File: config.mk
export PLATFORM = ihp-sg13g2
export DESIGN_NAME = sram_arbiter
export DESIGN_NICKNAME = d
export VERILOG_FILES = /design/src/rtl/sram_arbiter.sv
export SDC_FILE = /design/constraint.sdc
export NUM_CORES = 1
export LEC_CHECK = 0
export BUFFER_PORTS_ARGS = -buffer_cell sg13g2_buf_2
export CORE_MARGIN = 24
export CORE_UTILIZATION = 33
export DETAILED_ROUTE_END_ITERATION = 6
export PLACE_DENSITY = 0.77
export SLEW_MARGIN = 0
export SYNTH_ARGS = -nofsm -noshare
export SYNTH_HDL_FRONTEND = slang
export SYNTH_SLANG_ARGS = --single-unit
File: constraint.sdc
create_clock -name i_clk -period 2.45 [get_ports i_clk]
set_clock_uncertainty 0.15 [all_clocks]
set_input_delay 0.49 -clock i_clk [delete_from_list [all_inputs] [get_ports i_clk]]
set_output_delay 0.49 -clock i_clk [all_outputs]
set_load 0.01 [all_outputs]
File: src/rtl/sram_arbiter.sv
// -----------------------------------------------------------------------------
// sram_arbiter
//
// Shares one single-port SRAM between the instruction-fetch port (read-only)
// and the data port (load/store). One access per cycle, round-robin on
// contention. After reset the whole array can optionally be zero-filled
// before any request is granted.
//
// Ports
//   i_clk, i_rst         clock, asynchronous active-high reset
//   i_if_req/i_if_addr   fetch read request (held until granted)
//   o_if_gnt             fetch accepted this cycle (combinational)
//   o_if_rvalid/o_if_rdata   fetch read data, one cycle after the grant
//   i_d_req/i_d_we/i_d_addr/i_d_wdata   data request (held until granted)
//   o_d_gnt              data accepted this cycle (combinational)
//   o_d_rvalid/o_d_rdata data read data, one cycle after a read grant
//   o_d_err              one-cycle pulse after an out-of-range data access
//   o_mem_cs/o_mem_we/o_mem_addr/o_mem_wdata   SRAM control pins
//   i_mem_rdata          SRAM registered read data
//   o_init_done          high once the array is ready (RUN state)
// -----------------------------------------------------------------------------
module sram_arbiter #(
   parameter int ADDR           = 8,
   parameter int WIDTH          = 32,
   parameter int LENGTH         = 256,
   parameter bit CLEAR_ON_RESET = 1'b1
) (
   input  logic             i_clk,
   input  logic             i_rst,
   input  logic             i_if_req,
   input  logic [ADDR-1:0]  i_if_addr,
   output logic             o_if_gnt,
   output logic             o_if_rvalid,
   output logic [WIDTH-1:0] o_if_rdata,
   input  logic             i_d_req,
   input  logic             i_d_we,
   input  logic [ADDR-1:0]  i_d_addr,
   input  logic [WIDTH-1:0] i_d_wdata,
   output logic             o_d_gnt,
   output logic             o_d_rvalid,
   output logic [WIDTH-1:0] o_d_rdata,
   output logic             o_d_err,
   output logic             o_mem_cs,
   output logic             o_mem_we,
   output logic [ADDR-1:0]  o_mem_addr,
   output logic [WIDTH-1:0] o_mem_wdata,
   input  logic [WIDTH-1:0] i_mem_rdata,
   output logic             o_init_done
);

   typedef enum logic [0:0] {
      ST_CLEAR = 1'b0,
      ST_RUN   = 1'b1
   } state_t;

   localparam state_t          RESET_STATE = CLEAR_ON_RESET ? ST_CLEAR : ST_RUN;
   // One extra bit so LENGTH == 2**ADDR is representable in the range compare.
   localparam logic [ADDR:0]   LEN_EXT     = (ADDR+1)'(LENGTH);
   localparam logic [ADDR-1:0] LAST_ADDR   = ADDR'(LENGTH-1);

   state_t           r_state;
   state_t           w_state_nxt;
   logic [ADDR-1:0]  r_clr_cnt;
   logic             r_last_gnt_d;   // 1 = data port was granted most recently
   logic             r_if_rvalid;
   logic             r_d_rvalid;
   logic             r_if_oob;
   logic             r_d_oob;

   logic             w_if_gnt;
   logic             w_d_gnt;
   logic             w_if_oob;
   logic             w_d_oob;
   logic             w_mem_cs;
   logic             w_mem_we;
   logic [ADDR-1:0]  w_mem_addr;
   logic [WIDTH-1:0] w_mem_wdata;

   assign w_if_oob = ({1'b0, i_if_addr} >= LEN_EXT);
   assign w_d_oob  = ({1'b0, i_d_addr}  >= LEN_EXT);

   // Next state, arbitration and SRAM pin drive
   always_comb begin
      w_state_nxt = r_state;
      w_if_gnt    = 1'b0;
      w_d_gnt     = 1'b0;
      w_mem_cs    = 1'b0;
      w_mem_we    = 1'b0;
      w_mem_addr  = i_if_addr;
      w_mem_wdata = i_d_wdata;
      case (r_state)
         ST_CLEAR: begin
            w_mem_cs    = 1'b1;
            w_mem_we    = 1'b1;
            w_mem_addr  = r_clr_cnt;
            w_mem_wdata = {WIDTH{1'b0}};
            if (r_clr_cnt == LAST_ADDR) begin
               w_state_nxt = ST_RUN;
            end else begin
               w_state_nxt = ST_CLEAR;
            end
         end
         ST_RUN: begin
            // On a tie the port that lost last time wins.
            w_if_gnt = i_if_req & (~i_d_req | r_last_gnt_d);
            w_d_gnt  = i_d_req & (~i_if_req | ~r_last_gnt_d);
            // Out-of-range accesses are granted but never reach the SRAM.
            if (w_d_gnt) begin
               w_mem_cs   = ~w_d_oob;
               w_mem_we   = i_d_we & ~w_d_oob;
               w_mem_addr = i_d_addr;
            end else if (w_if_gnt) begin
               w_mem_cs   = ~w_if_oob;
               w_mem_addr = i_if_addr;
            end else begin
               w_mem_cs   = 1'b0;
            end
         end
         default: begin
            w_state_nxt = RESET_STATE;
         end
      endcase
   end

   // State register
   always_ff @(posedge i_clk or posedge i_rst) begin
      if (i_rst) begin
         r_state <= RESET_STATE;
      end else begin
         r_state <= w_state_nxt;
      end
   end

   // Clear address counter, advances once per clear cycle
   always_ff @(posedge i_clk or posedge i_rst) begin
      if (i_rst) begin
         r_clr_cnt <= {ADDR{1'b0}};
      end else if (r_state == ST_CLEAR) begin
         r_clr_cnt <= r_clr_cnt + ADDR'(1'b1);
      end else begin
         r_clr_cnt <= r_clr_cnt;
      end
   end

   // Round-robin history; reset to "data" so fetch wins the first tie
   always_ff @(posedge i_clk or posedge i_rst) begin
      if (i_rst) begin
         r_last_gnt_d <= 1'b1;
      end else if (w_d_gnt) begin
         r_last_gnt_d <= 1'b1;
      end else if (w_if_gnt) begin
         r_last_gnt_d <= 1'b0;
      end else begin
         r_last_gnt_d <= r_last_gnt_d;
      end
   end

   // Read-valid and out-of-range flags for the cycle after the grant
   always_ff @(posedge i_clk or posedge i_rst) begin
      if (i_rst) begin
         r_if_rvalid <= 1'b0;
         r_d_rvalid  <= 1'b0;
         r_if_oob    <= 1'b0;
         r_d_oob     <= 1'b0;
      end else begin
         r_if_rvalid <= w_if_gnt;
         r_d_rvalid  <= w_d_gnt & ~i_d_we;
         r_if_oob    <= w_if_gnt & w_if_oob;
         // Doubles as the d_err pulse (reads and writes alike).
         r_d_oob     <= w_d_gnt & w_d_oob;
      end
   end

   assign o_if_gnt    = w_if_gnt;
   assign o_d_gnt     = w_d_gnt;
   assign o_mem_cs    = w_mem_cs;
   assign o_mem_we    = w_mem_we;
   assign o_mem_addr  = w_mem_addr;
   assign o_mem_wdata = w_mem_wdata;
   assign o_if_rvalid = r_if_rvalid;
   assign o_d_rvalid  = r_d_rvalid;
   assign o_d_err     = r_d_oob;
   assign o_if_rdata  = r_if_oob ? {WIDTH{1'b0}} : i_mem_rdata;
   assign o_d_rdata   = r_d_oob  ? {WIDTH{1'b0}} : i_mem_rdata;
   assign o_init_done = (r_state == ST_RUN);

endmodule

* Yosys cells after proc, flatten, opt, wreduce, memory -nomap -nowiden
Cells that the tools add are included.
** Operators by class
- $add $sub $neg :: 1
- Equal/unequal tests :: 1
- Bitwise gates (word level) :: 10
- Muxes and demuxes :: 14
- Reduce and logical (&&, ||, !) cells :: 1
** Operator list (count)
- 2-to-1 mux 32 bit :: 1
- case mux 8 bit (2 select lines) :: 1
- 2-to-1 mux 1 bit :: 9
- adder 8 x 1 -> 8 bit (second input constant) :: 1
- equality test 8 bit (second input constant) :: 1
- 2-to-1 mux 8 bit :: 1
- inverter 1 bit :: 5
- case mux 1 bit (2 select lines) :: 2
- bitwise AND 1 bit :: 3
- bitwise OR 1 bit :: 2
- nonzero test 2 bit :: 1
** Word-level totals
- Input port bits :: 85
- Word-level logic and storage cells :: 32
- Register bits after elaboration :: 12
- Output and inout bits :: 112

* Longest topological paths before layout
Gate-level depths: netlist (run 1).
- Word-level depth :: 6
- Gate-level depth with buffers :: 5
- Gate-level depth less buffers :: 3

* Least setup slack after synthesis (run 1)
Ideal clock, no wire load.
- Path type :: input port to output port
- From :: in i_if_req
- To :: out o_mem_addr[0]
- Required time :: 1.810 ns
- Data arrival time :: 0.891 ns
- Buffers on the path :: 2
- Stages on the path :: 5
- Setup slack :: 0.919 ns
- Path through :: nand2b_1 buf_8 buf_8 nand4_1 nand3_1
** On the way
- Word-level cells in the longest chain between the ends :: 5
** Ends and longest elaborated chain
- start, declared :: RTL line 30 : input logic i_if_req,
- inverter 1 bit :: RTL line 106 : w_d_gnt = i_d_req & (~i_if_req | ~r_last_gnt_d);
- bitwise OR 1 bit :: RTL line 106
- bitwise AND 1 bit :: RTL line 106
- 2-to-1 mux 8 bit :: RTL line 108 : if (w_d_gnt) begin
- case mux 8 bit (2 select lines) :: RTL line 91 : case (r_state)
- end, declared :: RTL line 45 : output logic [ADDR-1:0] o_mem_addr,
Every way passes these cells.

* Worst setup path in the final report (run 1)
- From :: reg r_state (netlist: o_init_done)
- To :: out o_mem_addr[4]
** On the way
- Word-level cells in the longest chain between the ends :: 2
** Ends and longest elaborated chain
- start, declared :: RTL line 61 : state_t r_state;
- start signal, assigned :: RTL line 130 : r_state <= w_state_nxt;
- inverter 1 bit
- case mux 8 bit (2 select lines) (*) :: RTL line 91
Every way passes the cells marked *; elsewhere a longest branch is shown, timed or not.

==> results.toml, run 1 <==
[outcome]
status = "completed"

[critical_path]
worst_path_largest_cell_delay_ps = 240
cp_common_cell = "buf_1"
reg2reg_slack_ps = 1260
crit-reg2reg-capture = "r_clr_cnt[5]$_DFFE_PP0N_"
worst_setup_path_end_kind = "primary output"
startpoint_type = "flop"
critical_path_maximum_fanout = 8
crit_path_end = "o_mem_addr[4]"
timing.rr.start = "o_init_done$_DFF_PP0_"
critPathLaunch = "o_init_done$_DFF_PP0_"
worst-endpoint-arrival_ps = 1230
r2r_cells = 5
critPathRequiredTime_ps = 1810
timing.critical_path.cells = "buf_1, buf_1, buf_1, nand2_1, a21oi_1, nand3b_1, buf_2"
cpMaxStageDelayCell = "dfrbpq_1"
criticalPathCategory = "flop to primary output"

[sta]
grt_setup_unrepaired = "no"
timing.final.crit_period_ps = 1870
finalHoldViolations = 0
tightestPinTransition_ps = 219
finalHoldWorstSlack_ps = 156
final.period_utilization = 0.763
postLayoutSetupSlackWorst_ps = 581
max_freq_mhz = 535
max-slew-margin-rel = 0.913
number_of_max_fanout_violations_in_the_final_report = 0
setup_viol = 0
drv_slew = 0
setup-tns-final_ps = 0

[place]
placement.io_buffers = 99
place_congestion = 0.620
pre_cts_slack_ps = 663
numPlacedInstances = 232
place.detailed.hpwl_um = 5680

[clock_tree]
cts.reportedPaths.clkPinSlew_ps = 40
tritoncts_num_sinks = 12
ctsLongestPathBuffers = 2
cts_made_buffers = 3
post_cts_resized = 0
cts-root-buf = "buf_4"
insertion_delay_ps = 170
ctsHtreeMaxLevel = 1
tritoncts = "built"
hold_buffers = 0
setup_buffers_after_cts = 0

[routing]
wl_um = 6370
firstDrtPassIters = 4
drc_errors = 0
route.detailed.vias_per_inst = 5.06
routed-via-count = 1189
wl_per_cell_um = 27.1
detail-route-antenna-nets = 0
number_of_drc_markers_after_the_initial_detailed_route_iteration = 67

[finish]
finalNetCount = 322
most_used_cells_in_the_layout_excluding_fill_and_tap_cells = "buf_2 (99), and2_1 (32), nand2_1 (17)"
syn_to_final_growth_pct = 17.7
drive_gt1_frac = 0.451
mostFrequentLayoutCell = "buf_2"
diodes = 0
fill_cells = 436
layout.cells.non_filler = 235

[logic_synthesis]
synth_top_area_cell = "dfrbpq_1"
syn_nets = 279
seq_area_frac_synth = 0.259
ys_ff_latch = 12
synth_cells = 194
synth_area_mm2 = 0.00227
avgSynthCellArea_um2 = 11.7
synth.lib_cells_used.distinct = 25
synthTopCellsByArea = "dfrbpq_1 (26%), buf_1 (21%), and2_1 (13%)"
yosysWarnings = 1
synth_largest_type_area_fraction = 0.259

[die]
floorplan.die_area_mm2 = 0.0171
die_height_um = 131
n_tap_cell = 0
die_w_um = 131
initial_util = 0.346
num_io_pins = 197
placementRows = 21
design.core.area_mm2 = 0.00655

[global_route]
globalRouteTotalUtil = 0.0478
grt_pass1_vias = 1236
antenna_found_initial = 0
grt_max_degree = 9
congestion_overflow_gr = 0
grt_pass1_wl_um = 8980

[power]
power_leakage_nw = 256
power_per_cell_area_mw_per_mm2 = 142
ir_worst_vdd_v = 0.000816

[hold_path]
hold_class = "flop to flop"

[job]
max_cap_violations = 0
## per-stage QoR
| stage | cell area, µm² | power, mW | util |
|---|---|---|---|
| floorplan | 2270 | 0.306 | - |
| global placement | 2630 | 0.297 | 0.401 |
| detailed placement | 2630 | 0.298 | 0.401 |
| CTS | 2670 | 0.382 | 0.408 |
| global route | 2670 | 0.392 | 0.408 |
| finish | 2670 | 0.380 | 0.408 |
## worst min path at each step
stage | startpoint | end | slack, ps | depth (start not counted)
floorplan | r_clr_cnt[7]$_DFFE_PP0N_ | r_clr_cnt[7]$_DFFE_PP0N_ | 120 | 1
global placement | r_clr_cnt[7]$_DFFE_PP0N_ | r_clr_cnt[7]$_DFFE_PP0N_ | 140 | 1
detailed placement | r_clr_cnt[5]$_DFFE_PP0N_ | r_clr_cnt[5]$_DFFE_PP0N_ | 140 | 1
CTS | r_clr_cnt[5]$_DFFE_PP0N_ | r_clr_cnt[5]$_DFFE_PP0N_ | 160 | 1
global route | r_clr_cnt[5]$_DFFE_PP0N_ | r_clr_cnt[5]$_DFFE_PP0N_ | 180 | 1
finish | r_clr_cnt[7]$_DFFE_PP0N_ | r_clr_cnt[7]$_DFFE_PP0N_ | 160 | 1
## report_power, final
part	internal, mW	switching (mW)
clock network	0.0450	0.0399
logic	0.0224	0.0150
registers	0.258	0
total	0.325	0.0549
## synthesized netlist by cell type (all sizes together)
cell	count
nand3b	9
and2	32
xor2	2
nand4	11
a21oi	8
inv	5
nand2b	2
dfrbpq	12
nor2b	1
nor3	2
o21ai	3
xnor2	6
or2	1
nand3	3
a21o	1
nor2	2
buf	75
and3	1
nand2	17
tielo	1
## registers in the layout, indices dropped and copies added, names as in the netlist
name / count
o_init_done: 1
o_if_rvalid: 1
r_clr_cnt: 8
o_d_rvalid: 1
r_last_gnt_d: 1
## kinds of logic (layout without fill, tap and decap cells)
kind of cell / Yosys count / after routing / synth area share
flip-flops: 12 / 12 / 0.259
AO/OA/AOI/OAI: 12 / 12 / 0.0496
AND/OR/NAND/NOR: 81 / 81 / 0.342
buffers and inverters: 80 / 121 / 0.295
other: 1 / 1 / 0.00320
XOR/XNOR: 8 / 8 / 0.0512
## cell type report
class,instances,area (µm²),area share
sequential,12,588,0.220
clock buffer,3,43.5,0.0163
timing repair buffer,113,1000,0.374
inverter,5,29.0,0.0109
multi-input combinational,101,1010,0.376
tie,1,7.26,0.00272
## layer usage
layer / GRT usage / wire length (µm) / vias up
Metal2: 0.114 / 3350 / 530
Metal1: - / - / 647
Metal4: 0.00239 / 33 / 0
Metal5: 0 / 0 / -
Metal3: 0.0787 / 2990 / 12
## worst max-delay path: cells and delay by family, from the launching register on
kind / cells / cell delay (ps)
buffers and inverters: 4 / 600
flip-flops: 1 / 240
AND/OR/NAND/NOR: 2 / 150
AO/OA/AOI/OAI: 1 / 70
Power figures use the tool's default switching activity.
==> inputs of run 2 (changes only) <==
CORE_UTILIZATION = 31   (was 33)
PLACE_DENSITY = 0.76   (was 0.77)
clock period = 1.7 ns   (was 2.45 ns; I/O delays follow)
==> run 2 against run 1 <==
Critical path depth down 1. Register-to-register slack worse by 650 ps. Routed wire length down 0.50%. Hold slack worse by 9.0 ps. Clock-buffer cell count unchanged. Critical endpoint is now o_mem_addr[3]. Largest power group unchanged.
==> results.toml, run 2 (synthesis results as in run 1) <==
[global_route]
congestion_overflow_gr = 0
grt_pass1_vias = 1202
globalRouteTotalUtil = 0.0460
grt_max_degree = 9
grt_pass1_wl_um = 8730
antenna_found_initial = 0

[critical_path]
critical_path_maximum_fanout = 8
cpMaxStageDelayCell = "dfrbpq_1"
worst_setup_path_end_kind = "primary output"
cp_common_cell = "buf_1"
timing.critical_path.cells = "buf_1, buf_1, nand2_1, a21oi_1, nand3b_1, buf_2"
critPathRequiredTime_ps = 1210
criticalPathCategory = "flop to primary output"
worst-endpoint-arrival_ps = 1050
worst_path_largest_cell_delay_ps = 260
cp.buffers_inverters = 3
timing.critical_path.max_delay_family = "buffers and inverters"
startpoint_type = "flop"

[routing]
detail-route-antenna-nets = 0
wl_per_cell_um = 26.8
number_of_drc_markers_after_the_initial_detailed_route_iteration = 52
drc_errors = 0
routed-wl-metal3_um = 3150
wl_um = 6340
highest-signal-layer = "Metal4"
route.detailed.vias_per_inst = 4.88
routed-via-count = 1157
metal4RoutedLength_um = 53
metal2_length_um = 3140
firstDrtPassIters = 3

[sta]
tightestPinTransition_ps = 211
drv_slew = 0
finalHoldWorstSlack_ps = 147
max-slew-margin-rel = 0.916
finalHoldViolations = 0
max_freq_mhz = 650
grt_setup_unrepaired = "no"
number_of_max_fanout_violations_in_the_final_report = 0
final.period_utilization = 0.905
setup_viol = 0
setup-tns-final_ps = 0
timing.final.crit_period_ps = 1540

[clock_tree]
insertion_delay_ps = 170
hold_buffers = 0
cts_made_buffers = 3
cts.reportedPaths.clkPinSlew_ps = 40
setup_buffers_after_cts = 0
tritoncts = "built"
cts-root-buf = "buf_4"
post_cts_resized = 0
ctsLongestPathBuffers = 2
ctsHtreeMaxLevel = 1
tritoncts_num_sinks = 12

[finish]
fill_cells = 454
finalNetCount = 324
largest-register = "r_clr_cnt"
layout.area.seq_um2 = 588
syn_to_final_growth_pct = 18.5
drive_gt1_frac = 0.451
multi_input_comb_area_mm2 = 0.00101
most_used_cells_in_the_layout_excluding_fill_and_tap_cells = "buf_2 (100), and2_1 (32), nand2_1 (17)"
final_area_mm2 = 0.00269
diodes = 0
largest_reg_flops = 8
mostFrequentLayoutCell = "buf_2"

[place]
place.detailed.hpwl_um = 5730
place_congestion = 0.620
placement.io_buffers = 99
detailed_place.area_mm2 = 0.00265

[die]
design.core.area_mm2 = 0.00678
initial_util = 0.335
num_io_pins = 197
floorplan.die_area_mm2 = 0.0178
die_height_um = 134
placementRows = 21
die_w_um = 134
n_tap_cell = 0

[power]
ir_worst_vdd_v = 0.00212
power_per_cell_area_mw_per_mm2 = 202
total_power_mw = 0.543
power_leakage_nw = 269

[hold_path]
hold_class = "primary input to flop"

[outcome]
status = "completed"

[job]
max_cap_violations = 0
[run 2: changes by cell type in the layout (fill, tap and decap cells not counted), sizes merged]
cell,delta
buf,+2
[run 2: metal layers]
metal,vias up,track usage
Metal5,-,0
Metal2,477,0.106
Metal3,27,0.0790
Metal1,653,-
Metal4,0,0.00233
[run 2: metrics by stage]
stage | instances | setup slack, ps | utilization
after floorplan | 194 | 469 | -
after global placement | 234 | 191 | 0.390
after detailed placement | 234 | 166 | 0.390
after CTS | 237 | 145 | 0.396
after global routing | 237 | 14.9 | 0.396
final | 237 | 162 | 0.396
[run 2: layout make-up]
cell class | instances | share of cell area
Clock buffer | 3 | 0.0162
Inverter | 5 | 0.0108
Multi-Input combinational cell | 101 | 0.374
Sequential cell | 12 | 0.219
Tie cell | 1 | 0.00270
Timing Repair Buffer | 115 | 0.378
[run 2: worst paths after layout]
| kind | cells past startpoint | slack (ps) | startpoint | end |
|---|---|---|---|---|
| worst max-delay path | 6 | 160 | o_init_done$_DFF_PP0_ | o_mem_addr[3] |
| worst min-delay path | 2 | 150 | i_d_we | o_d_rvalid$_DFF_PP0_ |
| worst max register to register | 5 | 610 | o_init_done$_DFF_PP0_ | r_clr_cnt[3]$_DFFE_PP0N_ |
| worst min register to register | 1 | 150 | r_clr_cnt[7]$_DFFE_PP0N_ | r_clr_cnt[7]$_DFFE_PP0N_ |
| max in group asynchronous | 3 | 820 | i_rst | o_init_done$_DFF_PP0_ |
| min in group asynchronous | 2 | 300 | i_rst | r_last_gnt_d$_DFFE_PP1P_ |
[run 2: where the power goes]
part / switching (mW) / internal, mW
clock: 0.0535 / 0.0648
combinational: 0.0207 / 0.0323
sequential: 0 / 0.372
==> inputs of run 3 (changes only) <==
CORE_UTILIZATION = 33   (was 31)
PLACE_DENSITY = 0.77   (was 0.76)
clock period = 1.75 ns   (was 1.7 ns; I/O delays follow)
==> run 3 against run 2 <==
Register-to-register slack gained 50 ps. First-iteration DRC count grew 3.8%. Sequential power fell by 3%. Critical path type unchanged. Critical endpoint is now o_mem_addr[4]. Highest routed layer unchanged.
==> results.toml, run 3 (synthesis results as in run 1) <==
[outcome]
status = "completed"

[global_route]
grt_pass1_vias = 1260
congestion_overflow_gr = 0
grt_pass1_wl_um = 9250
antenna_found_initial = 0
grt_max_degree = 9
globalRouteTotalUtil = 0.0500

[hold_path]
timing.hold.worst_endpoint = "o_d_rvalid$_DFF_PP0_"
hold_class = "primary input to flop"
hp-start = "i_d_we"
worst_hold_path.num_cells = 2

[finish]
drive_gt1_frac = 0.449
largest-register = "r_clr_cnt"
fill_cells = 441
most_used_cells_in_the_layout_excluding_fill_and_tap_cells = "buf_2 (99), and2_1 (32), nand2_1 (17)"
layout.cells.non_filler = 236
diodes = 0
mostFrequentLayoutCell = "buf_2"
largest_reg_flops = 8
finalNetCount = 323
layout.area.seq_um2 = 588
final_area_mm2 = 0.00268
multi_input_comb_area_mm2 = 0.00101
syn_to_final_growth_pct = 18.1

[place]
numPlacedInstances = 233
placement.io_buffers = 99
place.detailed.hpwl_um = 5670
detailed_place.area_mm2 = 0.00264
place_congestion = 0.621

[die]
design.core.area_mm2 = 0.00655
initial_util = 0.346
die_height_um = 131
n_tap_cell = 0
num_io_pins = 197
floorplan.die_area_mm2 = 0.0171
die_w_um = 131
placementRows = 21

[power]
power_leakage_nw = 254
total_power_mw = 0.531
ir_worst_vdd_v = 0.00153
power_per_cell_area_mw_per_mm2 = 198

[critical_path]
worst_setup_path_end_kind = "primary output"
worst_path_largest_cell_delay_ps = 250
cp_common_cell = "buf_1"
critical_path_maximum_fanout = 7
criticalPathCategory = "flop to primary output"
cpMaxStageDelayCell = "dfrbpq_1"
critPathRequiredTime_ps = 1250
timing.rr.start = "o_init_done$_DFF_PP0_"
critPathLaunch = "o_init_done$_DFF_PP0_"
reg2reg_slack_ps = 660
worst-endpoint-arrival_ps = 1070
crit-reg2reg-capture = "r_clr_cnt[3]$_DFFE_PP0N_"
startpoint_type = "flop"
r2r_cells = 5
timing.critical_path.cells = "buf_1, buf_1, nand2_1, a21oi_1, nand3b_1, buf_2"

[routing]
detail-route-antenna-nets = 0
wl_per_cell_um = 27.1
routed-via-count = 1166
wl_um = 6400
metal4RoutedLength_um = 69
number_of_drc_markers_after_the_initial_detailed_route_iteration = 54
firstDrtPassIters = 4
route.detailed.vias_per_inst = 4.94
routed-wl-metal3_um = 2950
drc_errors = 0
metal2_length_um = 3380

[clock_tree]
hold_buffers = 0
tritoncts_num_sinks = 12
cts.reportedPaths.clkPinSlew_ps = 40
ctsLongestPathBuffers = 2
tritoncts = "built"
cts_made_buffers = 3
post_cts_resized = 0
ctsHtreeMaxLevel = 1
insertion_delay_ps = 170
cts-root-buf = "buf_4"
setup_buffers_after_cts = 0

[sta]
setup_viol = 0
max-slew-margin-rel = 0.906
timing.final.crit_period_ps = 1570
max_freq_mhz = 639
finalHoldViolations = 0
tightestPinTransition_ps = 235
final.period_utilization = 0.895
number_of_max_fanout_violations_in_the_final_report = 0
drv_slew = 0
grt_setup_unrepaired = "no"
setup-tns-final_ps = 0

[job]
max_cap_violations = 0
==> run 3: area by class of cell <==
cell class,instances,share of cell area
timing repair buffer,114,0.376
multi-input combinational,101,0.375
sequential,12,0.219
clock buffer,3,0.0162
inverter,5,0.0108
tie,1,0.00271
==> run 3: worst max path at each step <==
| stage | to | slack (ps) | depth (start not counted) |
|---|---|---|---|
| after floorplan | o_mem_addr[0] | 500 | 5 |
| after global placement | o_mem_addr[0] | 280 | 6 |
| after detailed placement | o_mem_addr[0] | 260 | 6 |
| after CTS | o_mem_addr[4] | 170 | 6 |
| after global routing | o_mem_addr[3] | 60 | 6 |
| final | o_mem_addr[4] | 180 | 6 |
==> run 3: power by group <==
group / internal, mW / switching (mW) / total, mW
sequential: 0.361 / 0 / 0.361
clock: 0.0630 / 0.0546 / 0.118
combinational: 0.0314 / 0.0206 / 0.0520
==> run 3: per-layer routing <==
layer | vias up | part of all wire | track usage
Metal1 | 647 | - | -
Metal2 | 499 | 0.53 | 0.121
Metal3 | 20 | 0.46 | 0.0816
Metal4 | 0 | 0.011 | 0.00239
Metal5 | - | 0 | 0
==> run 3: stage by stage <==
stage                     hold WS (ps)   util  setup WS [ps]
after floorplan                    116      -            499
after global placement             140  0.402            275
after detailed placement           145  0.402            256
after CTS                          150  0.409            170
after global routing               143  0.409           58.7
final                              154  0.409            184
==> run 3: critical path: cells and delay by family (launching register included) <==
family / cells / cell delay [ps]
buf+inv: 3 / 420
flops: 1 / 250
simple gates: 2 / 150
compound gates: 1 / 70
